`config.mk`:
```
export PLATFORM = ihp-sg13g2
export DESIGN_NAME = alu_issue_queue
export DESIGN_NICKNAME = d
export VERILOG_FILES = /design/src/rtl/alu_issue_queue.sv
export SDC_FILE = /design/constraint.sdc
export NUM_CORES = 2
export LEC_CHECK = 0
export ABC_AREA = 1
export BUFFER_PORTS_ARGS = -buffer_cell sg13g2_buf_2
export CAP_MARGIN = 10
export CELL_PAD_IN_SITES_DETAIL_PLACEMENT = 1
export CELL_PAD_IN_SITES_GLOBAL_PLACEMENT = 1
export CORE_MARGIN = 25
export CORE_UTILIZATION = 30
export CTS_CLUSTER_DIAMETER = 150
export DETAILED_ROUTE_END_ITERATION = 8
export GPL_ROUTABILITY_DRIVEN = 1
export HOLD_SLACK_MARGIN = 0.06
export PLACE_DENSITY_LB_ADDON = 0.1
export SLEW_MARGIN = 20
export SYNTH_ARGS = -nofsm -noshare
export SYNTH_HDL_FRONTEND = slang
export SYNTH_SLANG_ARGS = --single-unit
export TNS_END_PERCENT = 5
```
`constraint.sdc`:
```
create_clock -name clk_i -period 13.2 [get_ports clk_i]
set_clock_uncertainty 0.1 [all_clocks]
set_input_delay 0 -clock clk_i [delete_from_list [all_inputs] [get_ports clk_i]]
set_output_delay 0 -clock clk_i [all_outputs]
set_load 0.02 [all_outputs]
```
`src/rtl/alu_issue_queue.sv`:
```
// Four-entry ALU reservation station: captures operands from the writeback broadcast and
// issues the lowest-index ready entry each cycle onto registered execute-stage outputs.
module alu_issue_queue #(
  parameter int unsigned Depth = 4
) (
  input  logic        clk_i,
  input  logic        rst_i,
  input  logic        flush_i,
  input  logic        d_valid_i,
  input  logic [5:0]  d_operation_i,
  input  logic [31:0] d_imm_i,
  input  logic [31:0] d_src1_i,
  input  logic [31:0] d_src2_i,
  input  logic [5:0]  d_src1_phy_i,
  input  logic [5:0]  d_src2_phy_i,
  input  logic        d_src1_rdy_i,
  input  logic        d_src2_rdy_i,
  input  logic [5:0]  d_phydst_i,
  input  logic [3:0]  d_commit_window_i,
  input  logic        wb_valid_i,
  input  logic [5:0]  wb_phydst_i,
  input  logic [31:0] wb_result_i,
  output logic        full_o,
  output logic [2:0]  count_o,
  output logic        ex_en_o,
  output logic [5:0]  ex_operation_o,
  output logic [31:0] ex_imm_o,
  output logic [31:0] ex_src1_o,
  output logic [31:0] ex_src2_o,
  output logic [5:0]  ex_phydst_o,
  output logic [3:0]  ex_commit_window_o
);

  localparam int unsigned IdxW = $clog2(Depth);

  logic [Depth-1:0] valid_q, valid_d, rdy1_q, rdy1_d, rdy2_q, rdy2_d;
  logic [5:0]       op_q   [Depth];
  logic [5:0]       op_d   [Depth];
  logic [31:0]      imm_q  [Depth];
  logic [31:0]      imm_d  [Depth];
  logic [31:0]      src1_q [Depth];
  logic [31:0]      src1_d [Depth];
  logic [31:0]      src2_q [Depth];
  logic [31:0]      src2_d [Depth];
  logic [5:0]       tag1_q [Depth];
  logic [5:0]       tag1_d [Depth];
  logic [5:0]       tag2_q [Depth];
  logic [5:0]       tag2_d [Depth];
  logic [5:0]       dst_q  [Depth];
  logic [5:0]       dst_d  [Depth];
  logic [3:0]       cw_q   [Depth];
  logic [3:0]       cw_d   [Depth];

  logic [2:0]  count_q, count_d;
  logic        full_q, full_d;
  logic        ex_en_q, ex_en_d;
  logic [5:0]  ex_op_q, ex_op_d;
  logic [31:0] ex_imm_q, ex_imm_d, ex_src1_q, ex_src1_d, ex_src2_q, ex_src2_d;
  logic [5:0]  ex_dst_q, ex_dst_d;
  logic [3:0]  ex_cw_q, ex_cw_d;

  logic            sel_found, free_found, accept;
  logic [IdxW-1:0] sel_idx, free_idx;

  // Select and free-slot search both look only at registered state, so an entry
  // issued this cycle is not reused until the next one.
  always_comb begin
    sel_found  = 1'b0;
    sel_idx    = '0;
    free_found = 1'b0;
    free_idx   = '0;
    for (int i = 0; i < int'(Depth); i++) begin
      if (!sel_found && valid_q[i] && rdy1_q[i] && rdy2_q[i]) begin
        sel_found = 1'b1;
        sel_idx   = IdxW'(i);
      end
      if (!free_found && !valid_q[i]) begin
        free_found = 1'b1;
        free_idx   = IdxW'(i);
      end
    end
  end

  assign accept = d_valid_i && !full_q && free_found;

  always_comb begin
    valid_d   = valid_q;
    rdy1_d    = rdy1_q;
    rdy2_d    = rdy2_q;
    op_d      = op_q;
    imm_d     = imm_q;
    src1_d    = src1_q;
    src2_d    = src2_q;
    tag1_d    = tag1_q;
    tag2_d    = tag2_q;
    dst_d     = dst_q;
    cw_d      = cw_q;
    ex_en_d   = sel_found;
    ex_op_d   = ex_op_q;
    ex_imm_d  = ex_imm_q;
    ex_src1_d = ex_src1_q;
    ex_src2_d = ex_src2_q;
    ex_dst_d  = ex_dst_q;
    ex_cw_d   = ex_cw_q;

    for (int i = 0; i < int'(Depth); i++) begin
      if (valid_q[i] && wb_valid_i) begin
        if (!rdy1_q[i] && tag1_q[i] == wb_phydst_i) begin
          rdy1_d[i] = 1'b1;
          src1_d[i] = wb_result_i;
        end
        if (!rdy2_q[i] && tag2_q[i] == wb_phydst_i) begin
          rdy2_d[i] = 1'b1;
          src2_d[i] = wb_result_i;
        end
      end
    end

    if (sel_found) begin
      valid_d[sel_idx] = 1'b0;
      ex_op_d          = op_q[sel_idx];
      ex_imm_d         = imm_q[sel_idx];
      ex_src1_d        = src1_q[sel_idx];
      ex_src2_d        = src2_q[sel_idx];
      ex_dst_d         = dst_q[sel_idx];
      ex_cw_d          = cw_q[sel_idx];
    end

    if (accept) begin
      valid_d[free_idx] = 1'b1;
      op_d[free_idx]    = d_operation_i;
      imm_d[free_idx]   = d_imm_i;
      tag1_d[free_idx]  = d_src1_phy_i;
      tag2_d[free_idx]  = d_src2_phy_i;
      dst_d[free_idx]   = d_phydst_i;
      cw_d[free_idx]    = d_commit_window_i;
      rdy1_d[free_idx]  = d_src1_rdy_i;
      src1_d[free_idx]  = d_src1_i;
      rdy2_d[free_idx]  = d_src2_rdy_i;
      src2_d[free_idx]  = d_src2_i;
      if (!d_src1_rdy_i && wb_valid_i && d_src1_phy_i == wb_phydst_i) begin
        rdy1_d[free_idx] = 1'b1;
        src1_d[free_idx] = wb_result_i;
      end
      if (!d_src2_rdy_i && wb_valid_i && d_src2_phy_i == wb_phydst_i) begin
        rdy2_d[free_idx] = 1'b1;
        src2_d[free_idx] = wb_result_i;
      end
    end

    count_d = count_q + {2'b00, accept} - {2'b00, sel_found};
    full_d  = (count_d == 3'd4);

    if (flush_i) begin
      valid_d   = '0;
      count_d   = '0;
      full_d    = 1'b0;
      ex_en_d   = 1'b0;
      ex_op_d   = '0;
      ex_imm_d  = '0;
      ex_src1_d = '0;
      ex_src2_d = '0;
      ex_dst_d  = '0;
      ex_cw_d   = '0;
    end
  end

  always_ff @(posedge clk_i or posedge rst_i) begin
    if (rst_i) begin
      valid_q   <= '0;
      rdy1_q    <= '0;
      rdy2_q    <= '0;
      for (int i = 0; i < int'(Depth); i++) begin
        op_q[i]   <= '0;
        imm_q[i]  <= '0;
        src1_q[i] <= '0;
        src2_q[i] <= '0;
        tag1_q[i] <= '0;
        tag2_q[i] <= '0;
        dst_q[i]  <= '0;
        cw_q[i]   <= '0;
      end
      count_q   <= '0;
      full_q    <= 1'b0;
      ex_en_q   <= 1'b0;
      ex_op_q   <= '0;
      ex_imm_q  <= '0;
      ex_src1_q <= '0;
      ex_src2_q <= '0;
      ex_dst_q  <= '0;
      ex_cw_q   <= '0;
    end else begin
      valid_q   <= valid_d;
      rdy1_q    <= rdy1_d;
      rdy2_q    <= rdy2_d;
      op_q      <= op_d;
      imm_q     <= imm_d;
      src1_q    <= src1_d;
      src2_q    <= src2_d;
      tag1_q    <= tag1_d;
      tag2_q    <= tag2_d;
      dst_q     <= dst_d;
      cw_q      <= cw_d;
      count_q   <= count_d;
      full_q    <= full_d;
      ex_en_q   <= ex_en_d;
      ex_op_q   <= ex_op_d;
      ex_imm_q  <= ex_imm_d;
      ex_src1_q <= ex_src1_d;
      ex_src2_q <= ex_src2_d;
      ex_dst_q  <= ex_dst_d;
      ex_cw_q   <= ex_cw_d;
    end
  end

  assign full_o             = full_q;
  assign count_o            = count_q;
  assign ex_en_o            = ex_en_q;
  assign ex_operation_o     = ex_op_q;
  assign ex_imm_o           = ex_imm_q;
  assign ex_src1_o          = ex_src1_q;
  assign ex_src2_o          = ex_src2_q;
  assign ex_phydst_o        = ex_dst_q;
  assign ex_commit_window_o = ex_cw_q;

endmodule

```
`ihp-sg13g2_excerpts/config.mk`:
```
# From ihp-sg13g2/config.mk (excerpt)
# A value set with ?= is a default, which the design's own settings replace.
export DONT_USE_CELLS += \
sg13g2_lgcp_1 \
sg13g2_sighold \
sg13g2_slgcp_1 \
sg13g2_dfrbp_2
export CORE_MARGIN ?= 17.5
export PLACE_DENSITY ?= 0.65
export MIN_ROUTING_LAYER    ?= Metal2
export MAX_ROUTING_LAYER    ?= Metal5
```
`ihp-sg13g2_excerpts/tech.lef`:
```
# From ihp-sg13g2/lef/sg13g2_tech.lef (excerpt)
LAYER Metal2
  TYPE ROUTING ;
  DIRECTION VERTICAL ;
  PITCH 0.48 ;
  WIDTH 0.20 ;
END Metal2
LAYER Metal3
  TYPE ROUTING ;
  DIRECTION HORIZONTAL ;
  PITCH 0.42 ;
  WIDTH 0.20 ;
END Metal3
LAYER Metal4
  TYPE ROUTING ;
  DIRECTION VERTICAL ;
  PITCH 0.48 ;
  WIDTH 0.20 ;
END Metal4
LAYER Metal5
  TYPE ROUTING ;
  DIRECTION HORIZONTAL ;
  PITCH 0.42 ;
  WIDTH 0.20 ;
END Metal5
# From ihp-sg13g2/lef/sg13g2_stdcell.lef (excerpt)
SITE CoreSite
  CLASS CORE ;
  SIZE 0.48 BY 3.78 ;
END CoreSite
```
`ihp-sg13g2_excerpts/setRC.tcl`:
```
# From ihp-sg13g2/setRC.tcl (excerpt)
# Resistance in kohm and capacitance in pF, per um of wire. Final timing uses extracted values instead.
set_layer_rc -layer Metal2 -resistance 2.53519E-03 -capacitance 1.69121E-04
set_layer_rc -layer Metal3 -resistance 1.54329E-03 -capacitance 1.82832E-04
set_layer_rc -layer Metal4 -resistance 6.31424E-04 -capacitance 1.66454E-04
set_layer_rc -layer Metal5 -resistance 6.84051E-04 -capacitance 8.57431E-05
set_wire_rc -signal -resistance 2.07259E-03 -capacitance 1.73072E-04
set_wire_rc -clock -resistance 2.48603E-03 -capacitance 1.44812E-04
```
`ihp-sg13g2_excerpts/cells.lib`:
```
/* An excerpt, not the whole library; the values are those that the flow read. It holds, for a
   selection of cell families, the type with the most instances after synthesis. Some cells of the
   worst setup path after synthesis are included. Some of that path's arcs have their delay table,
   in full. Everything else is left out. */
/* ihp-sg13g2/lib/sg13g2_stdcell_typ_1p20V_25C.lib */
library (sg13g2_stdcell_typ_1p20V_25C) {
  delay_model : table_lookup;
  capacitive_load_unit (1,pf);
  leakage_power_unit : "1pW";
  time_unit : "1ns";
  voltage_unit : "1V";
  input_threshold_pct_fall : 50;
  input_threshold_pct_rise : 50;
  nom_temperature : 25;
  nom_voltage : 1.2;
  output_threshold_pct_fall : 50;
  output_threshold_pct_rise : 50;
  slew_lower_threshold_pct_fall : 20;
  slew_lower_threshold_pct_rise : 20;
  slew_upper_threshold_pct_fall : 80;
  slew_upper_threshold_pct_rise : 80;
  operating_conditions (sg13g2_stdcell_typ_1p20V_25C) {
    process : 1;
    temperature : 25;
    voltage : 1.2;
  }
  lu_table_template (TIMING_DELAY_7x7ds1) {
    variable_1 : input_net_transition;
    variable_2 : total_output_net_capacitance;
  }
  cell (sg13g2_a21oi_1) {
    area : 9.072;
    cell_leakage_power : 114.477;
    pin (Y) {
      direction : "output";
      function : "!((A1*A2)+B1)";
    }
    pin (A1) {
      direction : "input";
      capacitance : 0.00301392;
    }
    pin (A2) {
      direction : "input";
      capacitance : 0.00304949;
    }
    pin (B1) {
      direction : "input";
      capacitance : 0.00287829;
    }
  }
  cell (sg13g2_buf_8) {
    area : 23.5872;
    pin (X) {
      direction : "output";
      function : "A";
      timing () {
        related_pin : "A";
        timing_sense : positive_unate;
        timing_type : combinational;
        cell_fall (TIMING_DELAY_7x7ds1) {
          index_1 ("0.0186, 0.0966, 0.174, 0.3294, 0.6408, 1.263, 2.5074");
          index_2 ("0.001, 0.1872, 0.312, 0.5184, 0.864, 1.44, 2.4");
          values ( \
            "0.0630408, 0.128584, 0.164302, 0.222447, 0.319423, 0.480942, 0.749679", \
            "0.100198, 0.166951, 0.202729, 0.260967, 0.357986, 0.519298, 0.787991", \
            "0.124937, 0.193854, 0.229647, 0.287936, 0.384826, 0.546217, 0.814808", \
            "0.160674, 0.234479, 0.270332, 0.328381, 0.425315, 0.58644, 0.855168", \
            "0.209615, 0.292884, 0.329405, 0.386781, 0.483137, 0.643491, 0.912004", \
            "0.270826, 0.368124, 0.405768, 0.465241, 0.5607, 0.720198, 0.98756", \
            "0.347584, 0.465706, 0.509064, 0.569767, 0.666411, 0.82741, 1.09411" \
          );
        }
      }
    }
    pin (A) {
      direction : "input";
      capacitance : 0.00856578;
    }
  }
  cell (sg13g2_dfrbpq_1) {
    area : 48.9888;
    cell_leakage_power : 510.516;
    pin (Q) {
      direction : "output";
      function : "IQ";
    }
    pin (CLK) {
      direction : "input";
      capacitance : 0.00276968;
    }
    pin (D) {
      direction : "input";
      capacitance : 0.00141962;
    }
    pin (RESET_B) {
      direction : "input";
      capacitance : 0.00508666;
    }
    ff (IQ,IQN) {
      clear : "RESET_B'";
      clocked_on : "CLK";
      next_state : "D";
    }
  }
  cell (sg13g2_nand2_1) {
    area : 7.2576;
    cell_leakage_power : 81.2456;
    pin (Y) {
      direction : "output";
      function : "!(A*B)";
    }
    pin (A) {
      direction : "input";
      capacitance : 0.00288593;
    }
    pin (B) {
      direction : "input";
      capacitance : 0.00297812;
    }
  }
  cell (sg13g2_nor2_2) {
    area : 10.8864;
    pin (Y) {
      direction : "output";
      function : "!(A+B)";
      timing () {
        related_pin : "B";
        timing_sense : negative_unate;
        timing_type : combinational;
        cell_fall (TIMING_DELAY_7x7ds1) {
          index_1 ("0.0186, 0.0966, 0.174, 0.3294, 0.6408, 1.263, 2.5074");
          index_2 ("0.001, 0.0234, 0.039, 0.0648, 0.108, 0.18, 0.3");
          values ( \
            "0.0197571, 0.0476104, 0.0650549, 0.0937577, 0.141823, 0.221673, 0.354802", \
            "0.0386333, 0.0870498, 0.10944, 0.141944, 0.191559, 0.271936, 0.405015", \
            "0.0485818, 0.112864, 0.141504, 0.180362, 0.23623, 0.320312, 0.454285", \
            "0.060578, 0.150354, 0.188545, 0.239802, 0.308881, 0.40617, 0.549165", \
            "0.0757694, 0.202549, 0.257308, 0.327136, 0.420615, 0.5438, 0.714947", \
            "0.0931214, 0.270547, 0.349765, 0.451501, 0.580804, 0.751288, 0.973879", \
            "0.108972, 0.352664, 0.46555, 0.612956, 0.803258, 1.04346, 1.35258" \
          );
        }
      }
    }
    pin (A) {
      direction : "input";
      capacitance : 0.00580332;
    }
    pin (B) {
      direction : "input";
      capacitance : 0.00560432;
    }
  }
  cell (sg13g2_o21ai_1) {
    area : 9.072;
    cell_leakage_power : 126.64;
    pin (Y) {
      direction : "output";
      function : "!((A1+A2)*B1)";
      timing () {
        related_pin : "A2";
        timing_sense : negative_unate;
        timing_type : combinational;
        cell_rise (TIMING_DELAY_7x7ds1) {
          index_1 ("0.0186, 0.0966, 0.174, 0.3294, 0.6408, 1.263, 2.5074");
          index_2 ("0.001, 0.0234, 0.039, 0.0648, 0.108, 0.18, 0.3");
          values ( \
            "0.0584838, 0.216364, 0.323736, 0.501108, 0.797254, 1.29094, 2.11355", \
            "0.0878974, 0.251992, 0.359716, 0.537206, 0.834034, 1.32767, 2.1505", \
            "0.108542, 0.286795, 0.394957, 0.572486, 0.869307, 1.3633, 2.186", \
            "0.138326, 0.351492, 0.466028, 0.646014, 0.942668, 1.43697, 2.25916", \
            "0.182284, 0.454787, 0.590403, 0.787454, 1.09313, 1.58775, 2.4096", \
            "0.246029, 0.602823, 0.773941, 1.01491, 1.36082, 1.8818, 2.7062", \
            "0.341258, 0.812032, 1.03885, 1.34698, 1.78162, 2.39048, 3.28783" \
          );
        }
      }
    }
    pin (A1) {
      direction : "input";
      capacitance : 0.00337155;
    }
    pin (A2) {
      direction : "input";
      capacitance : 0.0033406;
    }
    pin (B1) {
      direction : "input";
      capacitance : 0.00320963;
    }
  }
}
```
### Cells and area after synthesis, for the excerpt's cell types

Cells by type
* nand2_1: count 1069, area 7758.4 um2
* o21ai_1: count 824, area 7475.3 um2
* dfrbpq_1: count 625, area 30618.0 um2
* a21oi_1: count 489, area 4436.2 um2
* buf_8: count 83, area 1957.7 um2
* nor2_2: count 10, area 108.9 um2
* types not in the excerpt (26): count 1758, area 14556.6 um2
* total: count 4858, area 66911.1 um2

### Slew, load and delay along the worst setup path after synthesis

No wires, ideal clock.

* path type: flip-flop to flip-flop
* launch clock arrival: 0.0000 ns

Arc by arc
* dfrbpq_1: timing arc CLK -> Q, edge in and out rise -> rise, input slew 0.0000 ns, load capacitance 0.0173 pF, cell delay 0.1948 ns
* buf_16: timing arc A -> X, edge in and out rise -> rise, input slew 0.0798 ns, load capacitance 0.0289 pF, cell delay 0.0911 ns
* nand2_2: timing arc A -> Y, edge in and out rise -> fall, input slew 0.0240 ns, load capacitance 0.0055 pF, cell delay 0.0392 ns
* nor2_2: timing arc B -> Y, edge in and out fall -> rise, input slew 0.0353 ns, load capacitance 0.0145 pF, cell delay 0.0784 ns
* nor2_2: timing arc B -> Y, edge in and out rise -> fall, input slew 0.0793 ns, load capacitance 0.0085 pF, cell delay 0.0492 ns
* nand3_1: timing arc A -> Y, edge in and out fall -> rise, input slew 0.0339 ns, load capacitance 0.0087 pF, cell delay 0.0535 ns
* buf_8: timing arc A -> X, edge in and out rise -> rise, input slew 0.0697 ns, load capacitance 0.0331 pF, cell delay 0.0934 ns
* nand2_2: timing arc A -> Y, edge in and out rise -> fall, input slew 0.0321 ns, load capacitance 0.0084 pF, cell delay 0.0483 ns
* buf_8: timing arc A -> X, edge in and out fall -> fall, input slew 0.0397 ns, load capacitance 0.0527 pF, cell delay 0.0914 ns
* buf_16: timing arc A -> X, edge in and out fall -> fall, input slew 0.0356 ns, load capacitance 0.1258 pF, cell delay 0.0935 ns
* buf_16: timing arc A -> X, edge in and out fall -> fall, input slew 0.0396 ns, load capacitance 0.0315 pF, cell delay 0.0786 ns
* o21ai_1: timing arc A2 -> Y, edge in and out fall -> rise, input slew 0.0226 ns, load capacitance 0.0035 pF, cell delay 0.0778 ns
* o21ai_1: timing arc A2 -> Y, edge in and out rise -> fall, input slew 0.0723 ns, load capacitance 0.0032 pF, cell delay 0.0652 ns
* o21ai_1: timing arc A2 -> Y, edge in and out fall -> rise, input slew 0.0526 ns, load capacitance 0.0014 pF, cell delay 0.0742 ns

* arrival time: 1.1285 ns
* required time: 12.9725 ns
* path slack: 11.8440 ns

==> out/metrics.cfg <==
[run_status]
status = finished, violations left
violations = fanout limit

[timing]
finalSetupTns_ns = 0
timing.final.crit_share = 0.249
hold_viol_final = 0
slew_headroom = 0.677
fin_crit_ns = 3.29
rsz0062_at_grt = false
slew_viol_final = 0
drv_fanout = 1
setup_viol = 0
max_freq_mhz = 304
worst_pin_slew_ns = 0.809

[yosys]
yosysWarnings = 1
yosysTopAreaCellShare = 0.458
synth_seq_area_share = 0.458
yosys.area.top_type = dfrbpq_1
yosys-top-cells-count = 1069 x nand2_1, 824 x o21ai_1, 625 x dfrbpq_1
synth_flop_cell = dfrbpq_1
synth_area_um2 = 66900
netlist_instances = 4858
synth.area.top_cells = dfrbpq_1 46%, nand2_1 12%, o21ai_1 11%
avgSynthCellArea_um2 = 13.8
ys_seq_elements = 625
ys_types = 32
synth_nets = 5027
yosysMostFrequentCell = nand2_1

[global_route]
antenna_found_initial = 0
grt_max_degree = 17
grt_pass1_wl_um = 298000
grt_pass1_vias = 37800
gr-total-overflow = 0
grt_usage = 0.0958

[job]
cap_violations = 0

[clock_network]
numCtsBuffers = 96
ctsHtreeMaxLevel = 4
cts.clk_slew.worst_paths_ns = 0.03
cts_tree = built
postCtsSetupRepairBufs = 0
clockBufferDepth = 3
clock_latency_ns = 0.36
clock_sinks = 625
root_buffer = buf_16

[route]
vias_per_cell = 6.09
first_pass_iters = 5
wl_metal4_um = 2410
via_count = 34800
routedWlPerCell_um = 36.0
postRouteAntennaNets = 0
wl_metal2_um = 101000
metal3_length_um = 102000
routed_wl_um = 206000
drc = 0
drt_iter0_drc = 1424
highest_layer = Metal4

[die]
die_h_um = 522
core_area_um2 = 221000
rows = 124
io_pins = 286
initial_core_util = 0.303
die_w_um = 522
die_area_um2 = 273000
tapCellCount = 0

[setup_path]
slowest_stage = dlygate4sd3_1
crit_chain = dlygate4sd3_1, buf_2, inv_8, buf_1, a22oi_1, nand4_1, nor4_2, nand2_1, buf_1, buf_1, buf_1, buf_1, buf_1, nor2_1, nand2b_1, dlygate4sd3_1, nand2_1, dlygate4sd3_1
cp_common_cell = buf_1
crit_buf_inv = 11
crit_path_end_kind = register
path_max_fanout = 8
critPathKind = in2reg
cp.required_ns = 13.35
max_stage_delay_ns = 0.38
path_delay_family = buffers and inverters
worst_setup_path_start_kind = primary input
worstPathArrival_ns = 3.44

[power_and_ir_drop]
totalPowerFinal_mw = 6.76
vdd_ir_drop_max_mv = 3.31
power_density_nw_per_um2 = 87.5
power_leakage_nw = 8950

[placement]
globalplace.congestion = 0.514
dp.cells = 5349
hpwl_um = 162000
portBuffers = 285

[layout]
finalNetCount = 5882
regArea_um2 = 30600
final_cells = 5714
multiInputGateArea_um2 = 28100
area_growth_pct = 15.4
fill_cells = 16100
final_layout_size_suffix_gt1_frac = 0.0784
diodes = 0

[worst_hold_path]
min_path_type = in2reg

==> registers in the layout, summed over array words and instances (netlist names) <==
signal,count
imm_q,128
src1_q,128
src2_q,128
ex_imm_o,32
ex_src1_o,32
ex_src2_o,32
dst_q,24
op_q,24
tag1_q,24
tag2_q,24
cw_q,16
ex_operation_o,6
ex_phydst_o,6
ex_commit_window_o,4
rdy1_q,4
rdy2_q,4
valid_q,4
count_o,3
ex_en_o,1
full_o,1
==> what timing repair did <==
| action | CTS | global route |
|---|---|---|
| endpoints found under the setup margin | 0 | 0 |
| hold endpoints to repair | 525 | 0 |
| gates resized for setup | 0 | 0 |
| hold buffers | 266 | 0 |
==> tightest hold or removal path, stage by stage <==
cell and delay, ns:
dlygate4sd3_1 0.35, buf_2 0.11, inv_1 0.04, nand2_1 0.05
nor3_1 0.03
==> metal layers <==
metal | GRT usage | vias to the layer above
Metal5 | 0 | -
Metal4 | 0.000364 | 0
Metal3 | 0.173 | 311
Metal2 | 0.213 | 16700
Metal1 | - | 17800
==> logic make-up (layout without fill, tap and decap cells) <==
group | Yosys count | in the layout | share of synthesized area
flip-flops | 625 | 625 | 0.458
AND/OR/NAND/NOR | 1980 | 1980 | 0.229
buffers and inverters | 876 | 1732 | 0.122
XOR/XNOR | 37 | 37 | 0.00803
AO/OA/AOI/OAI | 1338 | 1338 | 0.183
multiplexers | 2 | 2 | 0.000542
==> worst paths after layout <==
check	start	endpoint	slack, ns	depth (start not counted)
max in group asynchronous	rst_i	imm_q[16]$_DFFE_PP0P_	10.64	12
min in group asynchronous	rst_i	src1_q[105]$_DFF_PP0_	0.28	3
worst max-delay path	wb_phydst_i[0]	src1_q[88]$_DFF_PP0_	9.91	18
worst max register to register	valid_q[0]$_DFF_PP0_	src1_q[88]$_DFF_PP0_	10.02	15
worst min-delay path	flush_i	full_o$_DFF_PP0_	0.16	5
worst min register to register	ex_imm_o[26]$_DFFE_PP0P_	ex_imm_o[26]$_DFFE_PP0P_	0.19	2
==> metrics by stage <==
step / utilization / hold slack, ns / instance area [µm²] / worst slack [ns]
after floorplan: - / -0.000609 / 66900 / 2.41
after global placement: 0.310 / 0.0739 / 68400 / 10.52
after detailed placement: 0.310 / 0.0791 / 68400 / 10.39
after CTS: 0.349 / 0.0621 / 77200 / 10.03
after global routing: 0.349 / 0.0820 / 77200 / 9.78
final: 0.349 / 0.155 / 77200 / 9.91
==> area by class of cell <==
| cell class | instances | area share |
|---|---|---|
| clock buffer | 98 | 0.0576 |
| sequential | 625 | 0.397 |
| multi-input combinational | 3357 | 0.364 |
| inverter | 471 | 0.0345 |
| clock inverter | 1 | 0.0000705 |
| timing repair buffer | 1162 | 0.147 |
==> cells in the final DEF (no fill, tap or decap), types with 3 or more instances in the layout <==
master	count
dfrbpq_1	625
nand4_1	6
nand3_1	214
a21oi_2	16
o21ai_1	824
nand2_1	1069
a21oi_1	489
dlygate4sd3_1	266
buf_2	285
inv_1	451
and2_1	3
nor4_2	3
nor3_1	16
inv_4	7
nor2b_1	5
inv_8	3
inv_2	11
xor2_1	22
nor4_1	8
xnor2_1	15
buf_16	98
nand2b_1	168
nand2_2	12
a22oi_1	8
nor2_1	463
nor2_2	10
buf_1	611
==> report_power, final <==
group	internal [mW]	switching, mW
Sequential	3.45	0.161
Combinational	0.576	0.861
Clock	1.08	0.623
Total	5.11	1.64
(Power assumes the default switching activity.)
